[src/rtl/arb_requester.sv]
// Requester agent for one req/gnt port of the fixed-priority arbiter: queues burst jobs and counts granted beats.
// Optional abort-on-timeout path is compiled in when ARB_REQ_TIMEOUT_EN is defined.
module arb_requester #(
   parameter int LEN_W   = 4,
   parameter int DEPTH   = 4,
   parameter int TIMEOUT = 64,
   parameter int GAP     = 1
) (
   input  logic             clk,
   input  logic             rst,
   input  logic             job_valid,
   input  logic [LEN_W-1:0] job_len,
   output logic             job_ready,
   input  logic             gnt,
   output logic             req,
   output logic             beat,
   output logic             beat_last,
   output logic             busy,
   output logic             timeout_err
);

   localparam int PTR_W = $clog2(DEPTH);
   localparam int CNT_W = PTR_W + 1;
   localparam int GAP_W = $clog2(GAP + 1) + 1;

   typedef enum logic [2:0] {S_IDLE, S_REQ, S_OWN, S_RELEASE, S_GAP} state_t;

   state_t             state, state_n;
   logic [LEN_W-1:0]   mem [DEPTH];
   logic [PTR_W-1:0]   wr_ptr, rd_ptr;
   logic [CNT_W-1:0]   count;
   logic [LEN_W-1:0]   rem, rem_n, head;
   logic [GAP_W-1:0]   gap_cnt, gap_n;
   logic               full, empty, push, pop;

   assign full      = (count == CNT_W'(DEPTH));
   assign empty     = (count == '0);
   assign job_ready = !full;
   assign push      = job_valid && !full;
   // IDLE refuses to pop while gnt is still high, which also covers a reset taken mid-burst
   assign pop       = (state == S_IDLE) && !empty && !gnt;
   assign head      = mem[rd_ptr];

   assign beat      = gnt && ((state == S_REQ) || (state == S_OWN));
   assign beat_last = beat && (rem == LEN_W'(1));
   assign busy      = (state != S_IDLE) || !empty;

   always_ff @(posedge clk) begin
      if (push)
         mem[wr_ptr] <= job_len;
   end

   always_ff @(posedge clk) begin
      if (rst) begin
         wr_ptr <= '0;
         rd_ptr <= '0;
         count  <= '0;
      end else begin
         if (push)
            wr_ptr <= wr_ptr + PTR_W'(1);
         if (pop)
            rd_ptr <= rd_ptr + PTR_W'(1);
         if (push && !pop)
            count <= count + CNT_W'(1);
         else if (pop && !push)
            count <= count - CNT_W'(1);
      end
   end

`ifdef ARB_REQ_TIMEOUT_EN
   localparam int WAIT_W = $clog2(TIMEOUT) + 1;
   logic [WAIT_W-1:0] wait_cnt, wait_n;
   logic              abort;
`endif

   always_comb begin
      state_n = state;
      rem_n   = rem;
      gap_n   = gap_cnt;
`ifdef ARB_REQ_TIMEOUT_EN
      wait_n  = wait_cnt;
      abort   = 1'b0;
`endif
      case (state)
         S_IDLE: begin
            if (pop) begin
               rem_n   = (head == '0) ? LEN_W'(1) : head;
               state_n = S_REQ;
`ifdef ARB_REQ_TIMEOUT_EN
               wait_n  = '0;
`endif
            end
         end
         S_REQ: begin
            if (gnt) begin
               if (rem == LEN_W'(1)) begin
                  state_n = S_RELEASE;
               end else begin
                  rem_n   = rem - LEN_W'(1);
                  state_n = S_OWN;
               end
            end else begin
`ifdef ARB_REQ_TIMEOUT_EN
               if (wait_cnt == WAIT_W'(TIMEOUT - 1)) begin
                  abort   = 1'b1;
                  state_n = S_RELEASE;
               end else begin
                  wait_n = wait_cnt + WAIT_W'(1);
               end
`endif
            end
         end
         S_OWN: begin
            if (gnt) begin
               if (rem == LEN_W'(1))
                  state_n = S_RELEASE;
               else
                  rem_n = rem - LEN_W'(1);
            end else begin
               state_n = S_REQ;
`ifdef ARB_REQ_TIMEOUT_EN
               wait_n  = '0;
`endif
            end
         end
         // Arbiter may keep gnt high a couple of cycles after req drops; those are not beats
         S_RELEASE: begin
            if (!gnt) begin
               if (GAP > 0) begin
                  state_n = S_GAP;
                  gap_n   = '0;
               end else begin
                  state_n = S_IDLE;
               end
            end
         end
         S_GAP: begin
            if (gap_cnt == GAP_W'(GAP - 1))
               state_n = S_IDLE;
            else
               gap_n = gap_cnt + GAP_W'(1);
         end
         default: state_n = S_IDLE;
      endcase
   end

   always_ff @(posedge clk) begin
      if (rst) begin
         state   <= S_IDLE;
         rem     <= '0;
         gap_cnt <= '0;
         req     <= 1'b0;
      end else begin
         state   <= state_n;
         rem     <= rem_n;
         gap_cnt <= gap_n;
         req     <= (state_n == S_REQ) || (state_n == S_OWN);
      end
   end

`ifdef ARB_REQ_TIMEOUT_EN
   always_ff @(posedge clk) begin
      if (rst) begin
         wait_cnt    <= '0;
         timeout_err <= 1'b0;
      end else begin
         wait_cnt    <= wait_n;
         timeout_err <= abort;
      end
   end
`else
   assign timeout_err = 1'b0;
`endif

endmodule

[config.mk]
export PLATFORM = asap7
export DESIGN_NAME = arb_requester
export DESIGN_NICKNAME = d
export VERILOG_FILES = /design/src/rtl/arb_requester.sv
export SDC_FILE = /design/constraint.sdc
export NUM_CORES = 1
export LEC_CHECK = 0
export ABC_AREA = 1
export ABC_CLOCK_PERIOD_IN_PS = 610
export BUFFER_PORTS_ARGS = -buffer_cell BUFx2_ASAP7_75t_R
export CORE_ASPECT_RATIO = 1.2
export CORE_MARGIN = 1.2
export CORE_UTILIZATION = 45
export CORNER = TC
export CTS_CLUSTER_SIZE = 16
export DETAILED_ROUTE_END_ITERATION = 8
export PLACE_DENSITY = 0.6
export SLEW_MARGIN = 20
export SYNTH_ARGS = -nofsm -noshare
export SYNTH_HDL_FRONTEND = slang
export SYNTH_SLANG_ARGS = --single-unit
[constraint.sdc]
# times in ps, capacitances in fF
create_clock -name clk -period 610 [get_ports clk]
set_input_delay 30.5 -clock clk [delete_from_list [all_inputs] [get_ports clk]]
set_output_delay 30.5 -clock clk [all_outputs]
set_load 1 [all_outputs]
==> impl_metrics.ini, run 1 <==
[final_layout]
regArea_sq_um = 10.2
diodes = 0
final_util_pct = 52.4
drive_gt1_share_pct = 32.3
multiInputGateArea_sq_um = 15.8
stdcell_area_sq_um = 31.3
finalNetCount = 242
finalNonFillerCells = 297
nFillCells = 320
syn2layout_area_growth_pct = 11.5

[sta]
setup_viol = 0
skew_ps = 5.62
post-route-min-period_ps = 288
relSlewSlack_pct = 70.4
holdWs_ps = 1.64
timing_hold_violations_final = 0
post-route-period-util_pct = 47.3
max_freq_mhz = 3470
drv_slew = 0
finalWorstSetupSlack_ps = 322
tightest_slew_ps = 94.7
rsz0062_at_grt = no
tns_ps = 0

[status]
outcome = finished, final reports clean

[logic_synthesis]
synth.yosys.seq_area_share_pct = 36.4
synth_area_sq_um = 28.1
synth.avg_cell_area_sq_um = 0.127
async_reset_ff_share_pct = 0
synth-main-ff-cell = DFFHQNx1
synth_cells = 221
syn_nets = 229
synth_cell_types = 29
synth-seq-cells = 35
ys_warn_count = 1

[grt]
grt_pass1_wl_microns = 755
grt_overflow = 0
first_global_vias = 1736
grt_max_degree = 12
grt_usage_pct = 5.52

[detailed_routing]
drtIter0Drc = 35
drt-pass1-iter-count = 3
wl_per_cell_microns = 1.48
drc_errors = 0
antenna_left = 0
routed_wl_microns = 440
vias_per_cell = 5.79
vias = 1720

[die]
die_x_microns = 9.61
die_h_microns = 11.1
num_io_pins = 14
rows = 31
core_area_sq_um = 59.7
dieArea_sq_um = 106
initial_core_util_pct = 47.0

[pwr]
powerDensity_nw_per_um2 = 11700
peakVddDrop_uv = 1790
power_leakage_nw = 25.3
report.power.total_uw = 368

[worst_hold_path]
hold_class = primary input to flip-flop

[clock_tree]
cts_sinks = 35
cts_buffers = 5
clk_pin_slew_ps = 36
cts_root_buffer = BUFx2
clock_latency_ps = 53
cts_setup_buffers = 0
tritoncts = built
cts_max_path_buffers = 2
htree_levels = 2

[place]
pre_cts_slack_ps = 348
routabilityCongestion = 0.510
place_area_sq_um = 30.0
port_buffers = 12
place_hpwl_microns = 343
placed_cells = 286

[critical_path]
critPathKind = flip-flop to output pin
crit_path_max_fanout = 6
cp-start-kind = flip-flop
cp-end-kind = output pin
arrival_ps = 258
required_ps = 580

[flow_run]
maxCapViolCount = 0
-- critical path, stage by stage, from the launching register on --
cell and delay [ps]:
DFFHQNx1 81, NAND3x2 38, INVx1 39, NAND2x1 22, BUFx2 22
-- power by group --
| group | leakage, nW | switching [mW] | total [mW] | internal [mW] |
|---|---|---|---|---|
| combinational | 16.0 | 0.0940 | 0.172 | 0.0781 |
| sequential | 7.85 | 0.0260 | 0.139 | 0.113 |
| clock | 1.43 | 0.0235 | 0.0565 | 0.0330 |
| total | 25.3 | 0.144 | 0.368 | 0.224 |
-- state kept, by name (all words and copies together), names as in the netlist, named ones only --
| signal | flops |
|---|---|
| count | 3 |
| gap_cnt | 2 |
| mem | 16 |
| rd_ptr | 2 |
| rem | 4 |
| req | 1 |
| state | 3 |
| wr_ptr | 2 |
-- what timing repair did --
action / in CTS / in global routing
hold endpoints to repair: 8 / 1
resized for setup: 0 / 0
hold buffers: 2 / 1
-- layer usage --
metal / wire, microns / up-vias / track usage (%)
M2: 177 / 921 / 12.2
M6: 0 / 0 / 0
M4: 25 / 12 / 1.89
M1: - / 725 / -
M7: 0 / - / 0
M5: 9 / 0 / 1.61
M3: 227 / 62 / 11.2
-- cell families after synthesis --
kind of cell | share of synthesized area [%]
and+or+nand+nor | 33.2
AOI/OAI and AO/OA | 21.6
DFF | 36.4
buffers and inverters | 7.01
xor gates and xnor gates | 1.71
other | 0.156
-- path summary, 6_finish.rpt --
| kind | from | end | slack, ps | cells after the start |
|---|---|---|---|---|
| worst min-delay path | rst | rem[1] | 2 | 2 |
| worst max-delay path | state[2] | busy | 322 | 4 |
| worst min register to register | mem[0][0] | mem[0][0] | 64 | 2 |
| worst max register to register | count[0] | mem[3][2] | 343 | 5 |
-- Yosys cell counts, types with 4 or more instances --
cell	n	area [sq um]
DFFHQNx1	35	10.2
BUFx2	6	0.437
OR3x1	8	0.700
AND2x2	10	0.875
INVx1	21	0.919
NAND2x2	4	0.583
OAI21x1	15	1.75
NOR2x1	23	2.01
AO21x1	5	0.437
AOI21x1	7	0.816
NAND2x1	35	3.06
OA21x2	24	2.45
-- cell type report --
| type | instances | area share [%] |
|---|---|---|
| clock buffers | 8 | 3.45 |
| well taps | 62 | 5.78 |
| inverters | 25 | 3.87 |
| flip-flops and latches | 35 | 32.6 |
| tie cells | 1 | 0.140 |
| repair buffers | 15 | 3.49 |
| multi-input cells | 151 | 50.7 |
-- layout by cell type (no fill, tap or decap) --
cell type,n
TIELOx1,1
DFFHQNx1,35
OR2x2,1
NAND3x1,2
INVx4,2
INVx1,21
INVx2,2
BUFx2,21
AO21x2,1
OAI21x1,15
OR3x1,8
NAND3x2,1
AND4x1,1
AO21x1,5
NOR2x2,3
BUFx10,1
OAI22x1,1
NOR3x2,2
XOR2x2,2
AOI21x1,7
AOI211x1,2
BUFx24,1
AND3x1,3
NOR2x1,23
AND2x2,10
NAND2x1,35
NAND2x2,4
XNOR2x2,1
OA21x2,24
(Power assumes the default switching activity.)
==> run 2: changes to the inputs <==
--- a/config.mk
+++ b/config.mk
@@ -5,8 +5,8 @@
 export SDC_FILE = /design/constraint.sdc
 export NUM_CORES = 1
 export LEC_CHECK = 0
-export ABC_AREA = 1
-export ABC_CLOCK_PERIOD_IN_PS = 610
+export ABC_AREA = 0
+export ABC_CLOCK_PERIOD_IN_PS = 230
 export BUFFER_PORTS_ARGS = -buffer_cell BUFx2_ASAP7_75t_R
 export CORE_ASPECT_RATIO = 1.2
 export CORE_MARGIN = 1.2
@@ -14,7 +14,7 @@
 export CORNER = TC
 export CTS_CLUSTER_SIZE = 16
 export DETAILED_ROUTE_END_ITERATION = 8
-export PLACE_DENSITY = 0.6
+export PLACE_DENSITY = 0.63
 export SLEW_MARGIN = 20
 export SYNTH_ARGS = -nofsm -noshare
 export SYNTH_HDL_FRONTEND = slang
==> constraint.sdc (replaced) <==
# times in ps, capacitances in fF
create_clock -name clk -period 230 [get_ports clk]
set_input_delay 11.5 -clock clk [delete_from_list [all_inputs] [get_ports clk]]
set_output_delay 11.5 -clock clk [all_outputs]
set_load 1 [all_outputs]
==> run 2 against run 1 <==
  * The run now ends with setup timing unresolved
  * Critical path depth increased by 3
  * Setup slack worse by 340 ps
  * Routed wire length up 12%
  * Sequential power increased by 130%
==> impl_metrics.ini, run 2 <==
[status]
outcome = finished, violations left
violations = setup timing

[sta]
tightest_slew_ps = 92.7
timing_hold_violations_final = 0
max_freq_mhz = 4080
post-route-min-period_ps = 245
setup_viol = 29
rsz0062_at_grt = yes
finalWorstSetupSlack_ps = -15.3
skew_ps = 4.79
tns_ps = -289
relSlewSlack_pct = 71.0
drv_slew = 0
post-route-period-util_pct = 107

[logic_synthesis]
synth_most_common_cell = DFFHQNx1
synth.yosys.seq_area_share_pct = 38.3
synth.top_cell.area_share_pct = 38.3
synth_area_sq_um = 26.7
synth-main-ff-cell = DFFHQNx1
synth_cell_types = 31
synth_cells = 207
ys_warn_count = 1
synth-seq-cells = 35
async_reset_ff_share_pct = 0
syn_nets = 215
synth.largest_area_cell = DFFHQNx1
synth.avg_cell_area_sq_um = 0.129
synthTopCellsByCount = DFFHQNx1, AO21x1, INVx1
synthTopCellsByArea = DFFHQNx1, AO21x1, NAND2x1

[clock_tree]
cts_max_path_buffers = 2
cts_sinks = 35
clock_latency_ps = 52
cts_buffers = 5
clk_pin_slew_ps = 34
tritoncts = built
cts_root_buffer = BUFx2
htree_levels = 2

[pwr]
powerDensity_nw_per_um2 = 24800
peakVddDrop_uv = 4830
power_leakage_nw = 33.6
report.power.total_uw = 852

[detailed_routing]
routed_wl_microns = 491
drc_errors = 0
vias = 1911
drtIter0Drc = 13
drt-pass1-iter-count = 3
wl_per_cell_microns = 1.51
vias_per_cell = 5.86
antenna_left = 0

[die]
core_area_sq_um = 56.4
die_h_microns = 10.8
die_x_microns = 9.43
dieArea_sq_um = 102
rows = 30
initial_core_util_pct = 47.3
num_io_pins = 14

[worst_hold_path]
hold_class = primary input to flip-flop
whs_path_depth = 3

[critical_path]
endpoint = count[1]
r2r_slack_ps = -15
crit_path_max_fanout = 3
path_common_cell = OR3x1
cpLargestDelayFamily = simple AND/OR/NAND/NOR gates
crit_path_max_incr_delay_ps = 68
crit-reg2reg-launch = state[0]
cp_cell_sequence = BUFx6f -> NAND3x2 -> OR3x1 -> BUFx3 -> OR3x1 -> NAND2x1 -> AO21x1
startpoint = state[0]
required_ps = 270
cp.depth = 7
cp-start-kind = flip-flop
arrival_ps = 285
critPathKind = flip-flop to flip-flop
r2r_end = count[1]
cp-end-kind = flip-flop
cpMaxStageDelayCell = DFFHQNx2
r2r_cells = 7
crit_buf_inv = 2

[final_layout]
largest_reg_flops = 16
diodes = 0
drive_gt1_share_pct = 44.7
final_util_pct = 61.0
layout_commonest_cell = DFFHQNx1
stdcell_area_sq_um = 34.4
finalNetCount = 273
layout_common_cells = DFFHQNx1, BUFx2, BUFx3
syn2layout_area_growth_pct = 29.0
largest-register = mem
reg_top3 = mem: 16 flops, rem: 4 flops

[place]
pre_cts_slack_ps = -12.1
place_area_sq_um = 30.9
place_hpwl_microns = 360
port_buffers = 12
routabilityCongestion = 0.565

[grt]
grt_pass1_wl_microns = 813
grt_max_degree = 15
grt_usage_pct = 6.04
first_global_vias = 1869
grt_overflow = 0

[flow_run]
maxCapViolCount = 0
[run 2: changes by cell type after synthesis, sizes merged, moves of 4 or more]
cell	change
NOR2	-10
BUF	+4
AO21	+16
AND3	+7
INV	-4
OA21	-14
AND4	+4
OAI21	-11
NAND2	-23
OA211	+9
[run 2: through the flow]
step           hold WS (ps)  std cells
6_report               5.57        326
4_1_cts                3.47        324
3_5_place_dp           35.5        295
3_3_place_gp           34.9        295
5_1_grt                2.67        326
2_1_floorplan          6.21        207
[run 2: worst min-delay path by stage]
stage	end	start	slack (ps)
floorplan	gap_cnt[1]	rst	6
global placement	gap_cnt[1]	rst	35
detailed placement	gap_cnt[1]	rst	36
CTS	state[1]	gnt	3
global route	state[1]	gnt	3
finish	state[1]	gnt	6
[run 2: tightest hold or removal path: cells and delay by family]
| kind | cells | cell delay [ps] |
|---|---|---|
| AND/OR/NAND/NOR | 1 | 21 |
| buffers and inverters | 2 | 41 |
[run 2: cell families (layout without fill, tap and decap cells)]
logic type	count (synthesis)	in the layout	synth area share (%)
and+or+nand+nor	75	75	27.3
AOI/OAI and AO/OA	57	57	23.0
DFF	35	35	38.3
buffers and inverters	34	93	8.26
xor gates and xnor gates	5	5	3.01
other	1	1	0.164
[run 2: cell type report]
type | instances | area (sq um)
clock buffers | 8 | 0.671
multi-input cells | 137 | 14.6
flip-flops and latches | 35 | 10.2
well taps | 60 | 1.75
fillers | 273 | 22.0
tie cells | 1 | 0.0437
inverters | 21 | 0.919
repair buffers | 64 | 6.21
[run 2: what timing repair did]
item / 4_1_cts / 5_1_grt
pin swaps: 17 / 8
setup buffers: 8 / 2
endpoints found under the hold margin: 21 / 0
gates cloned: 0 / 0
hold buffers: 13 / 0
setup endpoints to repair: 26 / 34
resized for setup: 14 / 6
[run 2: power by group]
group / switching, mW / internal [mW] / leakage (nW) / total, mW
combinational: 0.175 / 0.252 / 24.9 / 0.428
clock: 0.0589 / 0.0422 / 0.682 / 0.101
sequential: 0.0439 / 0.280 / 7.94 / 0.323
total: 0.278 / 0.574 / 33.6 / 0.852
[run 2: layer usage]
layer | track usage, % | share of wire [%] | wire length [microns]
M7 | 0 | 0 | 0
M6 | 0 | 0 | 0
M5 | 1.68 | 2.2 | 11
M4 | 2.04 | 6.1 | 30
M3 | 13.4 | 54 | 265
M2 | 11.9 | 37 | 183
==> run 3: changes to the inputs <==
--- a/config.mk
+++ b/config.mk
@@ -10,12 +10,13 @@
 export BUFFER_PORTS_ARGS = -buffer_cell BUFx2_ASAP7_75t_R
 export CORE_ASPECT_RATIO = 1.2
 export CORE_MARGIN = 1.2
-export CORE_UTILIZATION = 45
+export CORE_UTILIZATION = 40
 export CORNER = TC
 export CTS_CLUSTER_SIZE = 16
 export DETAILED_ROUTE_END_ITERATION = 8
-export PLACE_DENSITY = 0.63
+export PLACE_DENSITY = 0.57
 export SLEW_MARGIN = 20
 export SYNTH_ARGS = -nofsm -noshare
 export SYNTH_HDL_FRONTEND = slang
 export SYNTH_SLANG_ARGS = --single-unit
+export TNS_END_PERCENT = 1
==> run 3 against run 2 <==
  * The run still ends with setup timing unresolved
  * Non-clock buffer count is 9 lower
  * Highest routed layer unchanged
  * Largest power group unchanged
  * Core utilization is 9.0 points lower
  * Register-to-register slack better by 7 ps
==> impl_metrics.ini, run 3 (same netlist as run 2, synthesis figures left out) <==
[sta]
timing_hold_violations_final = 0
drv_slew = 0
tightest_slew_ps = 98.4
max_freq_mhz = 4200
finalWorstSetupSlack_ps = -7.91
post-route-period-util_pct = 103
relSlewSlack_pct = 69.3
skew_ps = 5.38
setup_viol = 15
rsz0062_at_grt = yes
post-route-min-period_ps = 238

[status]
outcome = finished, violations left
violations = setup timing

[final_layout]
reg_top3 = mem: 16 flops, rem: 4 flops
drive_gt1_share_pct = 43.6
largest_reg_flops = 16
nFillCells = 332
diodes = 0
largest-register = mem
layout_commonest_cell = DFFHQNx1
finalNonFillerCells = 321
syn2layout_area_growth_pct = 24.5
finalNetCount = 264
layout_common_cells = DFFHQNx1, BUFx2, BUFx3

[grt]
grt_most_used_layer = M3
first_global_vias = 1844
grt_overflow = 0
m2_usage_pct = 10.8
grt_pass1_wl_microns = 805
grt_usage_pct = 5.53
grtUsagem4_pct = 1.76
use_m3_pct = 12.6
grt_max_degree = 15

[critical_path]
cp-end-kind = flip-flop
crit-reg2reg-launch = state[2]
required_ps = 280
path_common_cell = BUFx3
crit_buf_inv = 3
arrival_ps = 288
crit_path_max_fanout = 4
cpMaxStageDelayCell = DFFHQNx1
r2r_slack_ps = -8
critPathKind = flip-flop to flip-flop
crit_path_max_incr_delay_ps = 64
cp_cell_sequence = BUFx3 -> NAND3x2 -> OR3x1 -> BUFx3 -> BUFx6f -> OA211x2 -> OA21x2
r2r_end = count[2]
cpLargestDelayFamily = buffers and inverters
r2r_cells = 7
cp-start-kind = flip-flop

[worst_hold_path]
whs_path_depth = 4
hold_end = state[0]
hold_class = primary input to flip-flop
hold_start = rst

[die]
num_io_pins = 14
die_h_microns = 11.3
die_x_microns = 9.85
dieArea_sq_um = 112
rows = 32
initial_core_util_pct = 41.7
core_area_sq_um = 63.9

[place]
placed_cells = 298
pre_cts_slack_ps = -13.5
routabilityCongestion = 0.536
port_buffers = 12
place_hpwl_microns = 367

[clock_tree]
cts_buffers = 5
clk_pin_slew_ps = 34
cts_sinks = 35
cts_max_path_buffers = 2
htree_levels = 2
cts_root_buffer = BUFx2
tritoncts = built
clock_latency_ps = 53

[detailed_routing]
drt-pass1-iter-count = 4
routed_wl_microns = 476
vias_per_cell = 5.92
vias = 1900
drtIter0Drc = 32
drc_errors = 0
antenna_left = 0
wl_per_cell_microns = 1.48

[pwr]
power_leakage_nw = 30.3
powerDensity_nw_per_um2 = 25000
peakVddDrop_uv = 4010
report.power.total_uw = 831

[flow_run]
maxCapViolCount = 0
==> run 3: through the flow <==
stage / cell area (sq um) / TNS (ps) / util [%] / hold slack (ps)
2_1_floorplan: 26.6 / -207 / - / 6.21
3_3_place_gp: 31.0 / -42.1 / 48.5 / 34.8
3_5_place_dp: 31.0 / -98.3 / 48.5 / 35.6
4_1_cts: 33.1 / -76.7 / 51.7 / 1.50
5_1_grt: 33.2 / -253 / 51.9 / 1.67
6_report: 33.2 / -63.7 / 51.9 / 4.05
==> run 3: worst max path at each step <==
| stage | startpoint | cells after the start | endpoint |
|---|---|---|---|
| 6_report | state[2] | 7 | count[2] |
| 3_5_place_dp | state[1] | 5 | rem[3] |
| 3_3_place_gp | state[1] | 6 | rem[1] |
| 5_1_grt | state[0] | 6 | rem[3] |
| 2_1_floorplan | count[0] | 6 | rem[2] |
| 4_1_cts | state[1] | 6 | rem[3] |
==> run 3: cell type report <==
type                    instances  area [sq um]  share of cell area [%]
tie cells                       1        0.0437                   0.132
clock buffers                   8         0.671                    2.02
multi-input cells             137          14.6                    44.0
repair buffers                 55          4.87                    14.7
inverters                      21         0.933                    2.81
flip-flops and latches         35          10.2                    30.7
well taps                      64          1.87                    5.62
==> run 3: tightest hold or removal path: cells and delay by family <==
kind                   cells  cell delay (ps)
and+or+nand+nor            1               19
AOI/OAI and AO/OA          1                9
buffers and inverters      2               33
==> run 3: where the power goes <==
group	switching [mW]	leakage, nW	internal [mW]
logic	0.174	21.8	0.234
registers	0.0426	7.88	0.279
clock network	0.0593	0.682	0.0421
==> run 3: timing repair <==
item | in CTS | in global routing
cloned | 0 | 0
pin swaps | 8 | 4
setup buffers | 3 | 0
setup endpoints to repair | 24 | 29
hold endpoints to repair | 21 | 0
hold buffers | 12 | 0
gates resized for setup | 4 | 2
==> run 3: layer usage <==
metal / routed length [microns] / vias to the layer above
M5: 8 / 0
M4: 25 / 9
M7: 0 / -
M1: - / 796
M6: 0 / 0
M2: 185 / 1029
M3: 256 / 66
